### src/rtl/as_seq_mac_alu.sv
// Fixed-point ADD / MUL / MAC / BR-offset ALU with an accumulator and a sequential shift-add multiplier.
// Optional clamping on overflow is enabled by defining SATURATE_EN; the default build wraps.
module as_seq_mac_alu #(
   parameter int N    = 8,
   parameter int FRAC = N - 1
) (
   input  logic         clk,
   input  logic         reset,
   input  logic         start,
   input  logic [1:0]   op,
   input  logic         acc_wr,
   input  logic [N-1:0] rd_data,
   input  logic [N-1:0] rs_data,
   input  logic [N-1:0] immediate,
   input  logic [N:0]   switches,
   input  logic         in_en,
   output logic         busy,
   output logic         done,
   output logic [N-1:0] w_data,
   output logic [N-1:0] acc_out,
   output logic         z,
   output logic         neg,
   output logic         v
);

   typedef enum logic [1:0] {IDLE, MULT, FIN} state_t;

   typedef struct packed {
      logic [N-1:0] val;
      logic         ov;
   } res_t;

   localparam logic [1:0] OP_ADD = 2'b00;
   localparam logic [1:0] OP_MUL = 2'b01;
   localparam logic [1:0] OP_MAC = 2'b10;
   localparam logic [1:0] OP_BR  = 2'b11;
   localparam int         CW     = $clog2(N + 1);

`ifdef SATURATE_EN
   localparam logic [N-1:0] SAT_MAX = {1'b0, {(N-1){1'b1}}};
   localparam logic [N-1:0] SAT_MIN = {1'b1, {(N-1){1'b0}}};
`endif

   state_t          state;
   logic [CW-1:0]   cnt;
   logic [2*N-1:0]  mcand;
   logic [N-1:0]    mplier;
   logic [2*N-1:0]  prod;
   logic            prod_neg;
   logic [1:0]      op_q;
   logic            acc_wr_q;
   logic [N-1:0]    result_q;

   // N-bit signed add; the true sign on overflow is the common sign of the operands.
   function automatic res_t add_sat(input logic [N-1:0] a, input logic [N-1:0] b);
      res_t r;
      r.val = a + b;
      r.ov  = (a[N-1] == b[N-1]) && (r.val[N-1] != a[N-1]);
`ifdef SATURATE_EN
      if (r.ov) r.val = a[N-1] ? SAT_MIN : SAT_MAX;
`endif
      return r;
   endfunction

   logic [N-1:0]   add_a;
   logic [N-1:0]   rs_abs;
   logic [N-1:0]   imm_abs;
   logic [2*N-1:0] prod_next;
   logic [2*N-1:0] p_full;
   logic [2*N-1:0] p_sh;
   res_t           add_r;
   res_t           mul_r;
   res_t           mac_r;
   res_t           fin_r;

   // NOTE: every always_comb output gets a default first so no path can leave it unassigned and infer a latch.
   always_comb begin
      add_a     = (op == OP_BR) ? {N{switches[N]}} : rd_data;
      add_r     = add_sat(add_a, immediate);
      rs_abs    = rs_data[N-1] ? -rs_data : rs_data;
      imm_abs   = immediate[N-1] ? -immediate : immediate;

      prod_next = prod + (mplier[0] ? mcand : '0);
      p_full    = prod_neg ? -prod_next : prod_next;
      p_sh      = $signed(p_full) >>> FRAC;
      mul_r.val = p_sh[N-1:0];
      mul_r.ov  = p_sh != {{N{p_sh[N-1]}}, p_sh[N-1:0]};
`ifdef SATURATE_EN
      if (mul_r.ov) mul_r.val = p_full[2*N-1] ? SAT_MIN : SAT_MAX;
`endif
      mac_r     = add_sat(acc_out, mul_r.val);
      mac_r.ov  = mac_r.ov | mul_r.ov;
      fin_r     = (op_q == OP_MAC) ? mac_r : mul_r;
   end

   // NOTE: all state updates use non-blocking assignments so every register samples pre-edge values.
   always_ff @(posedge clk) begin
      if (reset) begin
         state    <= IDLE;
         cnt      <= '0;
         mcand    <= '0;
         mplier   <= '0;
         prod     <= '0;
         prod_neg <= 1'b0;
         op_q     <= OP_ADD;
         acc_wr_q <= 1'b0;
         result_q <= '0;
         acc_out  <= '0;
         z        <= 1'b0;
         neg      <= 1'b0;
         v        <= 1'b0;
         busy     <= 1'b0;
         done     <= 1'b0;
      end else begin
         case (state)
            IDLE: begin
               done <= 1'b0;
               if (start) begin
                  op_q     <= op;
                  acc_wr_q <= acc_wr;
                  if (op == OP_MUL || op == OP_MAC) begin
                     mcand    <= {{N{1'b0}}, rs_abs};
                     mplier   <= imm_abs;
                     prod     <= '0;
                     prod_neg <= rs_data[N-1] ^ immediate[N-1];
                     cnt      <= '0;
                     busy     <= 1'b1;
                     state    <= MULT;
                  end else begin
                     result_q <= add_r.val;
                     z        <= (add_r.val == '0);
                     neg      <= add_r.val[N-1];
                     v        <= add_r.ov;
                     if (acc_wr) acc_out <= add_r.val;
                     done     <= 1'b1;
                     state    <= FIN;
                  end
               end
            end
            MULT: begin
               prod   <= prod_next;
               mcand  <= mcand << 1;
               mplier <= mplier >> 1;
               cnt    <= cnt + CW'(1);
               // The Nth partial product is folded in combinationally so the result lands on this edge.
               if (cnt == CW'(N - 1)) begin
                  result_q <= fin_r.val;
                  z        <= (fin_r.val == '0);
                  neg      <= fin_r.val[N-1];
                  v        <= fin_r.ov;
                  if (op_q == OP_MAC || acc_wr_q) acc_out <= fin_r.val;
                  busy     <= 1'b0;
                  done     <= 1'b1;
                  state    <= FIN;
               end
            end
            FIN: begin
               done  <= 1'b0;
               state <= IDLE;
            end
            default: state <= IDLE;
         endcase
      end
   end

   assign w_data = in_en ? switches[N-1:0] : result_q;

endmodule

### config.mk
export PLATFORM = asap7
export DESIGN_NAME = as_seq_mac_alu
export DESIGN_NICKNAME = d
export VERILOG_FILES = /design/src/rtl/as_seq_mac_alu.sv
export SDC_FILE = /design/constraint.sdc
export NUM_CORES = 1
export LEC_CHECK = 0
export ABC_AREA = 1
export BUFFER_PORTS_ARGS = -buffer_cell BUFx2_ASAP7_75t_R
export CORE_ASPECT_RATIO = 0.7
export CORE_MARGIN = 2
export CORE_UTILIZATION = 40
export CORNER = TC
export DETAILED_ROUTE_END_ITERATION = 12
export SLEW_MARGIN = 10
export SYNTH_ARGS = -nofsm -noshare
export SYNTH_HDL_FRONTEND = slang
export SYNTH_SLANG_ARGS = --single-unit
### constraint.sdc
# times in ps, capacitances in fF
create_clock -name clk -period 720 [get_ports clk]
set_input_delay 216 -clock clk [delete_from_list [all_inputs] [get_ports clk]]
set_output_delay 216 -clock clk [all_outputs]
set_load 1 [all_outputs]
### asap7_excerpts/config.mk
# Excerpt of asap7/config.mk
# A value set with ?= is a default, which the design's own settings replace.
export DONT_USE_CELLS          = *x1p*_ASAP7* *xp*_ASAP7*
export DONT_USE_CELLS          += SDF* ICG*
export IO_PLACER_H             ?= M4
export IO_PLACER_V             ?= M5
export PLACE_DENSITY ?= 0.60
export MIN_ROUTING_LAYER       ?= M2
export MIN_CLK_ROUTING_LAYER   ?= M4
export MAX_ROUTING_LAYER       ?= M7
### asap7_excerpts/tech.lef
# Excerpt of asap7/lef/asap7_tech_1x_201209.lef
LAYER M1
  TYPE ROUTING ;
  DIRECTION VERTICAL ;
  PITCH 0.036 ;
  WIDTH 0.018 ;
END M1
LAYER M2
  TYPE ROUTING ;
  DIRECTION HORIZONTAL ;
  WIDTH 0.018 ;
  PITCH 0.045 0.036 ;
END M2
LAYER M3
  TYPE ROUTING ;
  DIRECTION VERTICAL ;
  PITCH 0.036 ;
  WIDTH 0.018 ;
END M3
LAYER M4
  TYPE ROUTING ;
  DIRECTION HORIZONTAL ;
  PITCH 0.048 ;
  WIDTH 0.024 ;
END M4
LAYER M5
  TYPE ROUTING ;
  DIRECTION VERTICAL ;
  PITCH 0.048 ;
  WIDTH 0.024 ;
END M5
LAYER M6
  TYPE ROUTING ;
  DIRECTION HORIZONTAL ;
  PITCH 0.064 ;
  WIDTH 0.032 ;
END M6
LAYER M7
  TYPE ROUTING ;
  DIRECTION VERTICAL ;
  PITCH 0.064 ;
  WIDTH 0.032 ;
  TYPE ROUTING ;
  DIRECTION VERTICAL ;
END M7
# Excerpt of asap7/lef/asap7sc7p5t_28_R_1x_220121a.lef
SITE asap7sc7p5t
  CLASS CORE ;
  SIZE 0.054 BY 0.270 ;
END asap7sc7p5t
### asap7_excerpts/setRC.tcl
# Excerpt of asap7/setRC.tcl
# Resistance in kohm and capacitance in fF, per um of wire. Final timing uses extracted values instead.
set_layer_rc -layer M2 -resistance 4.62311E-02 -capacitance 1.84542E-01
set_layer_rc -layer M3 -resistance 3.63251E-02 -capacitance 1.53955E-01
set_layer_rc -layer M4 -resistance 2.03083E-02 -capacitance 1.89434E-01
set_layer_rc -layer M5 -resistance 1.93005E-02 -capacitance 1.71593E-01
set_layer_rc -layer M6 -resistance 1.18619E-02 -capacitance 1.76146E-01
set_layer_rc -layer M7 -resistance 1.25311E-02 -capacitance 1.47030E-01
set_wire_rc -signal -resistance 3.23151E-02 -capacitance 1.73323E-01
set_wire_rc -clock -resistance 5.13971E-02 -capacitance 1.44549E-01
### asap7_excerpts/cells.lib
/* Excerpt of the cell library that the flow read, with its values unchanged. It holds, for a
   selection of cell families, the type with the most instances after synthesis of the first run.
   Some cells of the worst setup path after layout of the first run are included. Some of that
   path's arcs have their delay table, in full. Further tables are examples, with their first few
   index points only. Units and nominal conditions, the same in each file, are given once. Other
   cells, attributes and tables are omitted. */
/* asap7/lib/NLDM/asap7sc7p5t_AO_RVT_TT_nldm_211120.lib.gz */
library (asap7sc7p5t_AO_RVT_TT_nldm_211120) {
  delay_model : table_lookup;
  capacitive_load_unit (1,ff);
  leakage_power_unit : "1pW";
  time_unit : "1ps";
  voltage_unit : "1V";
  nom_temperature : 25;
  nom_voltage : 0.7;
  operating_conditions (PVT_0P7V_25C) {
    process : 1;
    temperature : 25;
    voltage : 0.7;
  }
  lu_table_template (delay_template_7x7_x1) {
    variable_1 : input_net_transition;
    variable_2 : total_output_net_capacitance;
  }
  cell (AO21x1_ASAP7_75t_R) {
    area : 0.08748;
    leakage_power () {
      value : 121.333;
    }
    pin (Y) {
      direction : output;
      function : "(A1 * A2) + (B)";
    }
    pin (A1) {
      direction : input;
      capacitance : 0.556025;
    }
    pin (A2) {
      direction : input;
      capacitance : 0.57002;
    }
    pin (B) {
      direction : input;
      capacitance : 0.570737;
    }
  }
  cell (AOI21x1_ASAP7_75t_R) {
    area : 0.11664;
    pin (Y) {
      direction : output;
      function : "(!A1 * !B) + (!A2 * !B)";
      timing () {
        related_pin : "A1";
        timing_sense : negative_unate;
        timing_type : combinational;
        cell_fall (delay_template_7x7_x1) {
          index_1 ("5, 10, 20, 40, 80, 160, 320");
          index_2 ("0.36, 0.72, 1.44, 2.88, 5.76, 11.52, 23.04");
          values ( \
            "6.9247, 8.00895, 10.1289, 14.2799, 22.5099, 38.838, 71.5147", \
            "8.50124, 9.59464, 11.6793, 15.8575, 24.0835, 40.409, 73.1227", \
            "10.8871, 12.3065, 14.8763, 19.2206, 27.3657, 43.7184, 76.4218", \
            "13.9507, 15.9235, 19.3821, 25.0564, 34.2292, 50.5157, 82.9706", \
            "17.9599, 20.5863, 25.2465, 32.6864, 45.0458, 64.0724, 96.4819", \
            "23.1879, 26.6457, 32.806, 42.8356, 59.5936, 84.6131, 123.871", \
            "29.6373, 34.2868, 42.3219, 55.9951, 78.002, 112.476, 164.129" \
          );
        }
      }
    }
    pin (A1) {
      direction : input;
      capacitance : 1.11252;
    }
    pin (A2) {
      direction : input;
      capacitance : 0.963289;
    }
    pin (B) {
      direction : input;
      capacitance : 1.13437;
    }
  }
}
/* asap7/lib/NLDM/asap7sc7p5t_INVBUF_RVT_TT_nldm_220122.lib.gz */
library (asap7sc7p5t_INVBUF_RVT_TT_nldm_211120) {
  cell (INVx1_ASAP7_75t_R) {
    area : 0.04374;
    leakage_power () {
      value : 51.1588;
    }
    pin (Y) {
      direction : output;
      function : "!A";
    }
    pin (A) {
      direction : input;
      capacitance : 0.619928;
    }
  }
}
/* asap7/lib/NLDM/asap7sc7p5t_SEQ_RVT_TT_nldm_220123.lib */
library (asap7sc7p5t_SEQ_RVT_TT_nldm_220123) {
  power_lut_template (passive_power_template_7x1) {
    variable_1 : input_transition_time;
  }
  cell (DFFHQNx1_ASAP7_75t_R) {
    area : 0.2916;
    leakage_power () {
      value : 229.737;
    }
    pin (QN) {
      direction : output;
      function : "IQN";
    }
    pin (CLK) {
      direction : input;
      capacitance : 0.474736;
      internal_power () {
        when : "(!D * !QN)";
        fall_power (passive_power_template_7x1) {
          index_1 ("5, 10, 20");
          values ( \
            "0.573837, 0.570405, 0.564506" \
          );
        }
      }
    }
    pin (D) {
      direction : input;
      capacitance : 0.558822;
    }
    ff (IQN,IQNN) {
      clocked_on : "CLK";
      next_state : "!D";
    }
  }
}
/* asap7/lib/NLDM/asap7sc7p5t_SIMPLE_RVT_TT_nldm_211120.lib.gz */
library (asap7sc7p5t_SIMPLE_RVT_TT_nldm_211120) {
  lu_table_template (delay_template_7x7_x1) {
    variable_1 : input_net_transition;
    variable_2 : total_output_net_capacitance;
  }
  cell (NAND2x2_ASAP7_75t_R) {
    area : 0.1458;
    pin (Y) {
      direction : output;
      function : "(!A) + (!B)";
      timing () {
        related_pin : "A";
        timing_sense : negative_unate;
        timing_type : combinational;
        cell_rise (delay_template_7x7_x1) {
          index_1 ("5, 10, 20, 40, 80, 160, 320");
          index_2 ("1.44, 2.88, 5.76, 11.52, 23.04, 46.08, 92.16");
          values ( \
            "10.308, 13.3441, 19.0595, 30.568, 53.4593, 99.1586, 190.513", \
            "12.0015, 14.9962, 20.89, 32.3737, 55.2773, 100.898, 192.259", \
            "15.6461, 18.69, 24.5359, 36.0475, 58.9927, 104.532, 195.885", \
            "21.1904, 25.2834, 32.0861, 43.7188, 66.3631, 112.205, 203.298", \
            "28.903, 34.6813, 43.8463, 58.3173, 81.7271, 126.992, 217.873", \
            "40.2223, 47.9293, 60.3941, 80.5302, 110.895, 157.637, 248.58", \
            "56.9282, 67.1518, 84.3181, 111.403, 153.341, 214.891, 310.729" \
          );
        }
      }
    }
    pin (A) {
      direction : input;
      capacitance : 1.92205;
    }
    pin (B) {
      direction : input;
      capacitance : 2.03952;
    }
  }
}
Word level (Yosys, flattened, before mapping)
Index checks and enable logic that the tools add are counted.
{"block": "totals", "ff_bits": 71, "in_bits": 40, "out_inout_bits": 21, "word_cells": 112}
{"block": "classes", "add_sub_neg": 7, "eq_ne": 18, "muxes": 53, "n_bitwise": 2, "reduce_logical": 17}
{"operator": "8-bit two-way mux", "n": 14}
{"operator": "16-bit two-way mux", "n": 6}
{"operator": "16-bit case mux with 2 select lines", "n": 2}
{"operator": "8-bit case mux with 2 select lines", "n": 3}
{"operator": "16-bit adder", "n": 1}
{"operator": "8-bit adder", "n": 2}
{"operator": "8-bit logical NOT", "n": 2}
{"operator": "16-bit negation", "n": 1}
{"operator": "8-bit negation", "n": 2}
{"operator": "1-bit two-way mux", "n": 15}
{"operator": "2-bit inequality test, second input constant", "n": 6}
{"operator": "9-bit two-way mux", "n": 1}
{"operator": "2-bit == test, second input constant", "n": 4}
{"operator": "4-bit two-way mux", "n": 2}
{"operator": "8-bit inequality test", "n": 1}
{"operator": "1-bit case mux with 2 select lines", "n": 4}
{"operator": "4-bit case mux with 2 select lines", "n": 1}
{"operator": "4-bit AND reduction", "n": 2}
{"operator": "2-bit two-way mux", "n": 3}
{"operator": "2-bit AND reduction", "n": 3}
{"operator": "3-bit AND reduction", "n": 2}
{"operator": "6-bit AND reduction", "n": 1}
{"operator": "4-bit by 1-bit adder with 4-bit output, second input constant", "n": 1}
{"operator": "2-bit by 1-bit == test with 1-bit output, second input constant", "n": 2}
{"operator": "other kinds (12)", "n": 16}

Logic depth before layout (Yosys ltp)
Gate-level depths: netlist of the first run.
{"block": "logic_depth", "ltp_word": 12, "depth_mapped": 27, "mapped_depth_nobuf": 25}

Worst setup path after synthesis of the first run
No wires, ideal clock.
{"block": "synth_path", "path_kind": "in2reg", "from": "input op[0]", "to": "register z", "setup_ps": 20.6, "t_arrival_ps": 649.0, "path_slack_ps": 50.4, "cell_stages": 20, "path_buffers": 0, "cell_sequence": "AND2x2 INVx1 AO21x1 AND2x2 FAx1 INVx1 FAx1 INVx1 FAx1 INVx1 FAx1 INVx1 FAx1 FAx1 XOR2x2 XOR2x2 INVx1 AND3x1 AOI21x1 AOI21x1"}
{"block": "synth_between", "elab_chain_len": 7, "word_cells_on_any_way": 12, "classes_between": "1 x add/sub; 4 x eq/ne; 4 x mux; 3 x reduce/logical"}
{"element": "start, declared", "line_no": "10", "rtl": "input logic [1:0] op,"}
{"element": "2-bit == test", "line_no": "78", "rtl": "add_a = (op == OP_BR) ? {N{switches[N]}} : rd_data;"}
{"element": "8-bit two-way mux", "line_no": "78"}
{"element": "8-bit adder", "line_no": "57", "rtl": "r.val = a + b;"}
{"element": "8-bit logical NOT", "line_no": "131", "rtl": "z <= (add_r.val == '0);"}
{"element": "1-bit two-way mux", "line_no": "121", "rtl": "if (op == OP_MUL || op == OP_MAC) begin"}
{"element": "1-bit two-way mux", "line_no": "118", "rtl": "if (start) begin"}
{"element": "1-bit case mux with 2 select lines", "line_no": "115", "rtl": "case (state)"}
{"element": "end signal, assigned", "line_no": "131"}
{"element": "end signal, assigned", "line_no": "148", "rtl": "z <= (fin_r.val == '0);"}
{"element": "end, declared", "line_no": "21", "rtl": "output logic z,"}
Parallel ways exist; a longest one is shown, timed or not. The select of a mux whose other input is x is not followed.
A chain may end at the register's enable or synchronous reset.

Worst setup path in the final report of the first run
{"block": "layout_path", "from": "register mplier[0]", "to": "register neg"}
{"block": "layout_between", "elab_chain_len": 8}
{"element": "start, declared", "line_no": "47", "rtl": "logic [N-1:0] mplier;"}
{"element": "start signal, assigned", "line_no": "123", "rtl": "mplier <= imm_abs;"}
{"element": "start signal, assigned", "line_no": "143", "rtl": "mplier <= mplier >> 1;"}
{"element": "16-bit two-way mux (*)", "line_no": "83", "rtl": "prod_next = prod + (mplier[0] ? mcand : '0);"}
{"element": "16-bit adder (*)", "line_no": "83"}
{"element": "16-bit negation", "line_no": "84", "rtl": "p_full = prod_neg ? -prod_next : prod_next;"}
{"element": "16-bit two-way mux (*)", "line_no": "84"}
{"element": "8-bit adder", "line_no": "57"}
{"element": "9-bit two-way mux (*)", "line_no": "93", "rtl": "fin_r = (op_q == OP_MAC) ? mac_r : mul_r;"}
{"element": "1-bit two-way mux (*)", "line_no": "146", "rtl": "if (cnt == CW'(N - 1)) begin"}
{"element": "1-bit case mux with 2 select lines (*)", "line_no": "115"}
{"element": "end signal, assigned", "line_no": "132", "rtl": "neg <= add_r.val[N-1];"}
{"element": "end signal, assigned", "line_no": "149", "rtl": "neg <= fin_r.val[N-1];"}
{"element": "end, declared", "line_no": "22", "rtl": "output logic neg,"}
Mark *: on every way between the ends. The rest lies on a longest branch, timed or not. The select of a mux whose other input is x is not followed.

The excerpt's cells in the synthesized netlist of the first run
{"cell": "INVx1", "n": 114, "total_area_um2": 4.986}
{"cell": "DFFHQNx1", "n": 70, "total_area_um2": 20.412}
{"cell": "AO21x1", "n": 64, "total_area_um2": 5.599}
{"cell": "AOI21x1", "n": 63, "total_area_um2": 7.348}
{"cell": "NAND2x2", "n": 13, "total_area_um2": 1.895}
{"cell": "other types (36)", "n": 413, "total_area_um2": 44.717}
{"cell": "all cells", "n": 737, "total_area_um2": 84.958}

Worst setup path after layout of the first run, arc by arc
Extracted parasitics: loads include the wires, and delays are computed at the effective capacitance, not at the whole load.
{"block": "layout_launch", "path_kind": "reg2reg", "launch_clk_at_ps": 63.7}
{"cell": "DFFHQNx1", "arc": "CLK -> QN", "edge_in_out": "rise -> fall", "input_wire_delay_ps": 0.0, "in_slew_ps": 24.6, "fanout": 1, "load_fF": 1.22, "arc_delay_ps": 55.3, "out_arrival_ps": 119.0}
{"cell": "BUFx6f", "arc": "A -> Y", "edge_in_out": "fall -> fall", "input_wire_delay_ps": 0.0, "in_slew_ps": 22.9, "fanout": 16, "load_fF": 25.07, "arc_delay_ps": 31.9, "out_arrival_ps": 151.0}
{"cell": "INVx5", "arc": "A -> Y", "edge_in_out": "fall -> rise", "input_wire_delay_ps": 6.5, "in_slew_ps": 42.2, "fanout": 20, "load_fF": 15.92, "arc_delay_ps": 26.9, "out_arrival_ps": 184.3}
{"cell": "AND3x1", "arc": "A -> Y", "edge_in_out": "rise -> rise", "input_wire_delay_ps": 3.3, "in_slew_ps": 42.6, "fanout": 2, "load_fF": 1.75, "arc_delay_ps": 36.6, "out_arrival_ps": 224.2}
{"cell": "NOR2x1", "arc": "B -> Y", "edge_in_out": "rise -> fall", "input_wire_delay_ps": 0.1, "in_slew_ps": 22.3, "fanout": 3, "load_fF": 3.63, "arc_delay_ps": 22.9, "out_arrival_ps": 247.3}
{"cell": "NAND2x2", "arc": "A -> Y", "edge_in_out": "fall -> rise", "input_wire_delay_ps": 0.3, "in_slew_ps": 31.3, "fanout": 2, "load_fF": 1.83, "arc_delay_ps": 19.7, "out_arrival_ps": 267.3}
{"cell": "INVx1", "arc": "A -> Y", "edge_in_out": "rise -> fall", "input_wire_delay_ps": 0.1, "in_slew_ps": 19.7, "fanout": 1, "load_fF": 1.16, "arc_delay_ps": 12.0, "out_arrival_ps": 279.4}
{"cell": "AOI21x1", "arc": "A1 -> Y", "edge_in_out": "fall -> rise", "input_wire_delay_ps": 0.0, "in_slew_ps": 12.8, "fanout": 3, "load_fF": 3.10, "arc_delay_ps": 21.2, "out_arrival_ps": 300.6}
{"cell": "XNOR2x2", "arc": "B -> Y", "edge_in_out": "rise -> fall", "input_wire_delay_ps": 0.2, "in_slew_ps": 36.3, "fanout": 1, "load_fF": 2.33, "arc_delay_ps": 43.6, "out_arrival_ps": 344.4}
{"cell": "NAND3x2", "arc": "C -> Y", "edge_in_out": "fall -> rise", "input_wire_delay_ps": 0.2, "in_slew_ps": 15.3, "fanout": 3, "load_fF": 4.15, "arc_delay_ps": 23.7, "out_arrival_ps": 368.3}
{"cell": "NAND2x1", "arc": "B -> Y", "edge_in_out": "rise -> fall", "input_wire_delay_ps": 0.8, "in_slew_ps": 31.7, "fanout": 1, "load_fF": 1.04, "arc_delay_ps": 13.3, "out_arrival_ps": 382.4}
{"cell": "XOR2x2", "arc": "A -> Y", "edge_in_out": "fall -> rise", "input_wire_delay_ps": 0.1, "in_slew_ps": 16.9, "fanout": 3, "load_fF": 3.11, "arc_delay_ps": 40.2, "out_arrival_ps": 422.7}
{"cell": "NOR2x1", "arc": "B -> Y", "edge_in_out": "rise -> fall", "input_wire_delay_ps": 0.2, "in_slew_ps": 20.0, "fanout": 1, "load_fF": 1.56, "arc_delay_ps": 15.2, "out_arrival_ps": 438.1}
{"cell": "FAx1", "arc": "CI -> CON", "edge_in_out": "fall -> rise", "input_wire_delay_ps": 0.1, "in_slew_ps": 24.9, "fanout": 3, "load_fF": 2.78, "arc_delay_ps": 41.1, "out_arrival_ps": 479.3}
{"cell": "INVx1", "arc": "A -> Y", "edge_in_out": "rise -> fall", "input_wire_delay_ps": 0.2, "in_slew_ps": 67.4, "fanout": 1, "load_fF": 1.61, "arc_delay_ps": 22.8, "out_arrival_ps": 502.3}
{"cell": "FAx1", "arc": "CI -> CON", "edge_in_out": "fall -> rise", "input_wire_delay_ps": 0.2, "in_slew_ps": 26.3, "fanout": 1, "load_fF": 0.68, "arc_delay_ps": 24.8, "out_arrival_ps": 527.3}
{"cell": "INVx1", "arc": "A -> Y", "edge_in_out": "rise -> fall", "input_wire_delay_ps": 0.0, "in_slew_ps": 36.2, "fanout": 2, "load_fF": 1.98, "arc_delay_ps": 19.3, "out_arrival_ps": 546.6}
{"cell": "OAI21x1", "arc": "B -> Y", "edge_in_out": "fall -> rise", "input_wire_delay_ps": 0.1, "in_slew_ps": 22.3, "fanout": 2, "load_fF": 2.55, "arc_delay_ps": 15.6, "out_arrival_ps": 562.3}
{"cell": "AOI21x1", "arc": "A1 -> Y", "edge_in_out": "rise -> fall", "input_wire_delay_ps": 0.3, "in_slew_ps": 32.0, "fanout": 3, "load_fF": 2.70, "arc_delay_ps": 22.0, "out_arrival_ps": 584.6}
{"cell": "NAND2x1", "arc": "B -> Y", "edge_in_out": "fall -> rise", "input_wire_delay_ps": 0.2, "in_slew_ps": 26.4, "fanout": 1, "load_fF": 1.04, "arc_delay_ps": 16.5, "out_arrival_ps": 601.3}
{"cell": "AOI21x1", "arc": "A2 -> Y", "edge_in_out": "rise -> fall", "input_wire_delay_ps": 0.1, "in_slew_ps": 18.2, "fanout": 3, "load_fF": 4.19, "arc_delay_ps": 20.4, "out_arrival_ps": 621.7}
{"cell": "XOR2x1", "arc": "A -> Y", "edge_in_out": "fall -> fall", "input_wire_delay_ps": 1.5, "in_slew_ps": 34.2, "fanout": 2, "load_fF": 1.65, "arc_delay_ps": 32.4, "out_arrival_ps": 655.6}
{"cell": "AOI21x1", "arc": "A2 -> Y", "edge_in_out": "fall -> rise", "input_wire_delay_ps": 0.2, "in_slew_ps": 21.0, "fanout": 1, "load_fF": 1.61, "arc_delay_ps": 18.0, "out_arrival_ps": 673.7}
{"cell": "AOI21x1", "arc": "A2 -> Y", "edge_in_out": "rise -> fall", "input_wire_delay_ps": 0.3, "in_slew_ps": 31.5, "fanout": 2, "load_fF": 2.23, "arc_delay_ps": 17.9, "out_arrival_ps": 691.9}
{"cell": "AOI21x1", "arc": "A2 -> Y", "edge_in_out": "fall -> rise", "input_wire_delay_ps": 0.3, "in_slew_ps": 30.8, "fanout": 1, "load_fF": 0.66, "arc_delay_ps": 15.7, "out_arrival_ps": 707.8}
{"block": "layout_path_end", "t_arrival_ps": 707.9, "required_ps": 770.0, "path_slack_ps": 62.1}

==> results.ini, run 1 <==
[route]
wl_m3_um = 765
first_pass_iters = 6
wl_m2_um = 837
drc = 0
m4_length_um = 188
top_layer = M5
ant_nets = 0
vias = 6273
wl_per_cell_um = 2.101
via_per_inst = 7.177
drt-total-wl_mm = 1.836
drt_iter0_drc = 145

[grt]
grt_pass1_vias = 5785
grt_max_degree = 38
track_usage = 0.06463
grt-ovfl-total = 0
grt_pass1_wl_mm = 2.961

[placed_design]
gp_congestion = 0.5498
place_hpwl_mm = 1.492
numPortBuffers = 60
dp.cells = 858

[finish]
antennaDiodeCount = 0
final-instance-count-excl-fill = 874
final_common_cell = INVx1
layout.nets = 830
final_cell_mix = INVx1, DFFHQNx1, AO21x1
syn_to_final_growth_pct = 7.465
drive_gt1_frac = 0.3168

[die]
die-area_um2 = 346.8
io_pins = 61
core_area_um2 = 205.9
die_w_um = 21.42
initial_core_util = 0.4126
rows = 44
die_y_um = 16.19

[critical_path]
cp.arrival_ps = 708
crit_buf_inv = 5
start_kind = flip-flop
path_max_fanout = 20
worstPathCellList = BUFx6f > INVx5 > AND3x1 > NOR2x1 > NAND2x2 > INVx1 > AOI21x1 > XNOR2x2 > NAND3x2 > NAND2x1 > XOR2x2 > NOR2x1 > FAx1 > INVx1 > FAx1 > INVx1 > OAI21x1 > AOI21x1 > NAND2x1 > AOI21x1 > XOR2x1 > AOI21x1 > AOI21x1 > AOI21x1
cp-end-kind = flip-flop
reg2regPathDepth = 24
reg2reg_to = neg
crit_path_frequent_cell = AOI21x1
cp_data_required_time_ps = 770
slowest_stage = DFFHQNx1
cpLargestDelayFamily = simple AND/OR/NAND/NOR gates
crit_path_max_incr_delay_ps = 55
crit_type = reg -> reg
regToRegStartpoint = mplier[0]
reg2reg_setup_slack_ps = 62

[logic_synthesis]
synth_top_area_cell = DFFHQNx1
netlist_area_um2 = 84.96
yosysUniqueCellTypes = 41
synthArstFlopShare = 0
synth_ff_type = DFFHQNx1
synth_top_cell_area_share = 0.2403
yosys-top-cells-area = DFFHQNx1, AOI21x1, AO21x1
syn_inst = 737
ys_ff_latch = 70
seq_area_frac_synth = 0.2403
yosysWarnings = 1
syn_area_per_cell_um2 = 0.1153
syn_nets = 786

[sta]
max_slew_margin = 0.3346
setup_viol = 0
finalCritPeriodShare = 0.9138
skew_ps = 5.248
worst_pin_slew_ps = 212.9
finalCriticalPeriod_ps = 657.9
rsz0062_at_grt = no
max_freq_ghz = 1.520
setup_tns_ps = 0
drv_slew = 0
hold_viol = 0

[pwr]
p_per_area_nw_per_um2 = 3288
leakagePower_nw = 84.78
peakVddDrop_v = 0.0009392

[flow_run]
drv_cap = 0

[clocking]
cts_setup_buffers = 0
clock_sinks = 70
cts_buffer_depth = 2
worstSkewPairLatency_ps = 66
holdBufCountCts = 0
cts_buffers = 9
cts_root_buf = BUFx4
htree_levels = 3
clk_pin_slew_ps = 25
post_cts_resized = 0
cts_tree = done

[worst_hold_path]
hold_path_end = mplier[2]
min_from = mplier[2]
whs_path_depth = 2
min_path_type = reg -> reg

[status]
status = finished clean

-- worst max path at each step --
stage                     startpoint   to  slack, ps  cells past startpoint
after detailed placement       op[1]    z          5                     20
after global placement         op[1]    z         15                     21
after CTS                  mplier[0]  neg         63                     24
final                      mplier[0]  neg         62                     24
after global routing       mplier[0]  neg         28                     24
after floorplan                op[0]    z         50                     20
-- routing by layer --
layer	track usage	vias to the layer above
M4	0.02424	47
M5	0.01198	0
M6	0	0
M3	0.1104	350
M1	-	2493
M7	0	-
M2	0.1690	3383
-- cell type report --
type                    instances  area [µm²]
fillers                      1102       114.6
multi-input cells             507       55.49
inverters                     128       5.963
repair buffers                 65       4.870
clock buffers                  11       1.327
well taps                      88       2.566
clock inverters                 5      0.6707
flip-flops and latches         70       20.41
-- sequential cells by signal, indices dropped and copies added, names as in the netlist, 2 cells and up --
| register | flops |
|---|---|
| state | 2 |
| prod | 16 |
| acc_out | 8 |
| mplier | 8 |
| op_q | 2 |
| cnt | 4 |
| mcand | 16 |
| result_q | 7 |
-- kinds of logic after synthesis --
logic type | after synthesis | share of synthesized area
AO/OA/AOI/OAI | 243 | 0.3084
adder cells (fa/ha/maj) | 9 | 0.02162
flip-flops | 70 | 0.2403
buffers and inverters | 160 | 0.1066
XOR/XNOR | 33 | 0.06281
AND/OR/NAND/NOR | 222 | 0.2603
-- where the power goes --
| part | switching, mW | internal (mW) | total, mW |
|---|---|---|---|
| clock | 0.0469 | 0.0379 | 0.0848 |
| combinational | 0.0502 | 0.0349 | 0.0852 |
| sequential | 0.00654 | 0.124 | 0.130 |
| total | 0.104 | 0.197 | 0.300 |
-- tightest hold or removal path, delay by kind of cell (launching register included) --
family          cells  cell delay (ps)
compound gates      2               29
flops               1               53
-- Yosys cell counts, types with 5 or more instances --
cell	n
AO32x1	30
INVx1	114
NOR2x1	50
NOR2x2	5
AO21x1	64
NAND2x1	42
NOR3x1	6
OAI21x1	41
FAx1	9
OR3x1	7
NAND3x1	6
DFFHQNx1	70
OA21x2	34
INVx2	10
NAND2x2	13
AND2x2	57
XOR2x2	28
AOI21x1	63
AND3x1	22
BUFx2	26
-- metrics by stage --
stage | hold WS (ps) | instance area (µm²) | power (mW) | setup slack [ps] | utilization
floorplan | 62.76 | 84.96 | 0.2056 | 50.39 | -
global placement | 66.88 | 89.30 | 0.2196 | 14.58 | 0.4337
detailed placement | 66.36 | 89.30 | 0.2204 | 4.727 | 0.4337
CTS | 66.93 | 91.30 | 0.3014 | 63.36 | 0.4434
global route | 68.67 | 91.30 | 0.3095 | 28.46 | 0.4434
finish | 67.02 | 91.30 | 0.3002 | 62.08 | 0.4434
No activity file was read; power rests on OpenSTA's default activity.
==> inputs of run 2 (changes only) <==
--- a/config.mk
+++ b/config.mk
@@ -6,12 +6,14 @@
 export NUM_CORES = 1
 export LEC_CHECK = 0
 export ABC_AREA = 1
+export ABC_CLOCK_PERIOD_IN_PS = 720
 export BUFFER_PORTS_ARGS = -buffer_cell BUFx2_ASAP7_75t_R
 export CORE_ASPECT_RATIO = 0.7
-export CORE_MARGIN = 2
+export CORE_MARGIN = 2.5
 export CORE_UTILIZATION = 40
 export CORNER = TC
 export DETAILED_ROUTE_END_ITERATION = 12
+export GPL_ROUTABILITY_DRIVEN = 1
 export SLEW_MARGIN = 10
 export SYNTH_ARGS = -nofsm -noshare
 export SYNTH_HDL_FRONTEND = slang
==> results.ini, run 2 (synthesized netlist as in run 1, its figures left out) <==
[route]
ant_nets = 0
wl_per_cell_um = 2.123
drt-total-wl_mm = 1.858
wl_m2_um = 821
drc = 0
m4_length_um = 214
via_per_inst = 7.096
drt_iter0_drc = 120
vias = 6209
wl_m3_um = 768
first_pass_iters = 3

[pwr]
peakVddDrop_v = 0.001561
power.share.sequential = 0.407
leakagePower_nw = 85.83
p_per_area_nw_per_um2 = 3483
p_sw_uw = 106.9
intPower_uw = 213.2
total_power_uw = 320.1
clkPwrFrac = 0.327
power_frac_comb = 0.266
power_switching_share = 0.3339

[sta]
finalCritPeriodShare = 0.9098
max_slew_margin = 0.2704
max_freq_ghz = 1.527
drv_slew = 0
finalCriticalPeriod_ps = 655.1
rsz0062_at_grt = no
hold_viol = 0
setup_viol = 0
setup_tns_ps = 0
skew_ps = 5.663
worst_pin_slew_ps = 233.5

[finish]
layout.nets = 831
top_regs = mcand: 16 flops, prod: 16 flops
final-instance-count-excl-fill = 875
antennaDiodeCount = 0
final_cell_mix = INVx1, DFFHQNx1, AO21x1
final_common_cell = INVx1
drive_gt1_frac = 0.3177
syn_to_final_growth_pct = 8.186
fin_area_um2 = 91.91
utilization = 0.4463

[placed_design]
place_hpwl_mm = 1.499
gp_congestion = 0.5441
numPortBuffers = 60
dp.cells = 859
placed_area_um2 = 89.39

[clocking]
cts_buffers = 9
worstSkewPairLatency_ps = 67
cts_root_buf = BUFx4
cts_buffer_depth = 2
cts_setup_buffers = 0
cts_tree = done
clock_sinks = 70
holdBufCountCts = 0
post_cts_resized = 0
htree_levels = 3
clk_pin_slew_ps = 26

[die]
initial_core_util = 0.4126
die-area_um2 = 385.4
die_w_um = 22.42
core_area_um2 = 205.9
rows = 44
die_y_um = 17.19
io_pins = 61

[critical_path]
cp.arrival_ps = 707
cp-end-kind = flip-flop
cp_data_required_time_ps = 772
crit_type = reg -> reg
start_kind = flip-flop
path_max_fanout = 20

[grt]
track_usage = 0.05811
grt_max_degree = 38
grt-ovfl-total = 0
grt_pass1_wl_mm = 2.943
grt_pass1_vias = 5768

[flow_run]
drv_cap = 0

[worst_hold_path]
min_path_type = reg -> reg

[status]
status = finished clean

## run 2: worst max-delay path, stage by stage, from the launching register on
cell and delay (ps):
DFFHQNx1 56, BUFx6f 33, INVx5 27, AND3x1 37, NOR2x1 23, NAND2x2 20, INVx1 12, AOI21x1 21
XNOR2x2 44, NAND3x2 23, NAND2x1 13, XOR2x2 40, NOR2x1 15, FAx1 38, INVx1 22, FAx1 25
INVx1 19, OAI21x1 16, AOI21x1 23, NAND2x1 16, AOI21x1 20, XOR2x1 32, AOI21x1 18, AOI21x1 17
AOI21x1 15
## run 2: stage by stage
stage	hold slack [ps]	setup slack, ps
2_1_floorplan	62.76	50.39
3_3_place_gp	66.02	21.35
3_5_place_dp	66.92	7.285
4_1_cts	66.84	66.37
5_1_grt	68.61	31.88
6_report	67.12	64.95
## run 2: final cells by class
cell class	count	area [µm²]
Clock buffer	11	1.793
Inverter	128	5.963
Clock inverter	5	0.7290
Fill cell	1088	114.0
Timing Repair Buffer	66	4.957
Sequential cell	70	20.41
Tap cell	88	2.566
Multi-Input combinational cell	507	55.49
## run 2: worst paths after layout
path / end / slack [ps] / start / depth (start not counted)
worst min register to register: acc_out[1] / 67 / acc_out[1] / 2
worst max-delay path: neg / 65 / mplier[0] / 24
worst max register to register: neg / 65 / mplier[0] / 24
worst min-delay path: acc_out[1] / 67 / acc_out[1] / 2
## run 2: per-layer routing
| metal | part of all wire | global-route usage |
|---|---|---|
| M5 | 0.029 | 0.01257 |
| M3 | 0.41 | 0.09776 |
| M4 | 0.12 | 0.02988 |
| M6 | 0 | 0 |
| M2 | 0.44 | 0.1442 |
| M7 | 0 | 0 |
## run 2: power by group through the flow
| stage | clock network, mW | logic (mW) | registers (mW) |
|---|---|---|---|
| final | 0.105 | 0.0852 | 0.130 |
| after global routing | 0.109 | 0.0897 | 0.131 |
| after CTS | 0.106 | 0.0854 | 0.130 |
| after detailed placement | 0 | 0.0853 | 0.135 |
| after global placement | 0 | 0.0848 | 0.135 |
| after floorplan | 0 | 0.0724 | 0.133 |
==> inputs of run 3 (changes only) <==
--- a/config.mk
+++ b/config.mk
@@ -6,7 +6,7 @@
 export NUM_CORES = 1
 export LEC_CHECK = 0
 export ABC_AREA = 1
-export ABC_CLOCK_PERIOD_IN_PS = 720
+export ABC_CLOCK_PERIOD_IN_PS = 795
 export BUFFER_PORTS_ARGS = -buffer_cell BUFx2_ASAP7_75t_R
 export CORE_ASPECT_RATIO = 0.7
 export CORE_MARGIN = 2.5
==> constraint.sdc (replaced) <==
# times in ps, capacitances in fF
create_clock -name clk -period 795 [get_ports clk]
set_input_delay 238.5 -clock clk [delete_from_list [all_inputs] [get_ports clk]]
set_output_delay 238.5 -clock clk [all_outputs]
set_load 1 [all_outputs]
==> results.ini, run 3 (synthesized netlist as in run 1, its figures left out) <==
[pwr]
peakVddDrop_v = 0.001225
leakagePower_nw = 85.42
p_per_area_nw_per_um2 = 3132

[sta]
setup_tns_ps = 0
setup_viol = 0
max_slew_margin = 0.3263
finalCriticalPeriod_ps = 685.5
hold_ws_ps = 66.87
rsz0062_at_grt = no
hold_viol = 0
drv_slew = 0
layout_setup_ws_ps = 109.5
worst_pin_slew_ps = 215.6
skew_ps = 6.275
finalCritPeriodShare = 0.8623
max_freq_ghz = 1.459

[critical_path]
reg2reg_to = neg
cp-end-kind = flip-flop
reg2regPathDepth = 24
cp_data_required_time_ps = 844
crit_start = mplier[0]
path_max_fanout = 15
start_kind = flip-flop
crit_type = reg -> reg
cp.arrival_ps = 735
regToRegStartpoint = mplier[0]
reg2reg_setup_slack_ps = 109
crit_end = neg

[clocking]
holdBufCountCts = 0
cts_buffer_depth = 2
cts_root_buf = BUFx4
clock_sinks = 70
cts_setup_buffers = 0
cts_buffers = 9
clk_pin_slew_ps = 26
cts_tree = done
htree_levels = 3
worstSkewPairLatency_ps = 66
post_cts_resized = 0

[die]
initial_core_util = 0.4126
die_w_um = 22.42
core_area_um2 = 205.9
die-area_um2 = 385.4
rows = 44
die_y_um = 17.19
io_pins = 61

[grt]
grt_pass1_wl_mm = 2.955
grt_pass1_vias = 5746
grt-ovfl-total = 0
grt_max_degree = 38
track_usage = 0.05825

[finish]
drive_gt1_frac = 0.3168
fin_area_um2 = 91.50
layout.nets = 830
syn_to_final_growth_pct = 7.705
antennaDiodeCount = 0
final_cell_mix = INVx1, DFFHQNx1, AO21x1
final_common_cell = INVx1
top_regs = mcand: 16 flops, prod: 16 flops

[route]
drt_iter0_drc = 86
vias = 6303
drt-total-wl_mm = 1.881
drc = 0
wl_per_cell_um = 2.152
first_pass_iters = 4
via_per_inst = 7.212
ant_nets = 0

[placed_design]
post-place-ws_ps = 55.64
place_hpwl_mm = 1.521
placed_area_um2 = 89.24
gp_congestion = 0.5467
numPortBuffers = 60

[worst_hold_path]
min_path_type = reg -> reg

[status]
status = finished clean

[flow_run]
drv_cap = 0

-- run 3: how the worst min path moves through the flow --
stage	cells after the start	startpoint	to	slack, ps
after global routing	2	acc_out[1]	acc_out[1]	69
after CTS	2	acc_out[1]	acc_out[1]	66
final	2	acc_out[1]	acc_out[1]	67
after floorplan	1	mcand[6]	mcand[6]	63
after global placement	2	acc_out[1]	acc_out[1]	66
after detailed placement	2	acc_out[1]	acc_out[1]	66
-- run 3: area by class of cell --
cell class | instances | area, µm²
Clock buffer | 14 | 2.085
Clock inverter | 2 | 0.1750
Fill cell | 1084 | 114.4
Inverter | 128 | 5.963
Multi-Input combinational cell | 507 | 55.49
Sequential cell | 70 | 20.41
Tap cell | 88 | 2.566
Timing Repair Buffer | 65 | 4.811
-- run 3: critical path, stage by stage, from the launching register on --
cell      delay (ps)
DFFHQNx1          70
BUFx3             52
NOR2x2            29
FAx1              28
INVx1             21
NAND3x1           21
OAI21x1           18
AOI21x1           24
XOR2x2            36
NAND3x2           22
NAND2x1           13
XOR2x2            40
NOR2x1            16
FAx1              40
INVx1             22
FAx1              24
INVx1             19
OAI21x1           16
AOI21x1           23
NAND2x1           17
AOI21x1           20
XOR2x1            32
AOI21x1           19
AOI21x1           18
AOI21x1           16
-- run 3: report_power, final --
group          internal [mW]  leakage (nW)  switching (mW)  total [mW]
sequential             0.112          15.5         0.00618       0.118
combinational         0.0315          66.9          0.0456      0.0772
clock                 0.0520          3.05          0.0391      0.0912
-- run 3: routing by layer --
metal,routed length [µm],global-route usage
M7,0,0
M6,0,0
M5,47,0.01133
M4,206,0.02598
M3,769,0.09814
M2,858,0.1490
-- run 3: stage by stage --
step	cells	utilization	power, mW
floorplan	737	-	0.1862
global placement	858	0.4334	0.1989
detailed placement	858	0.4334	0.1997
CTS	874	0.4444	0.2875
global route	874	0.4444	0.2952
finish	874	0.4444	0.2866
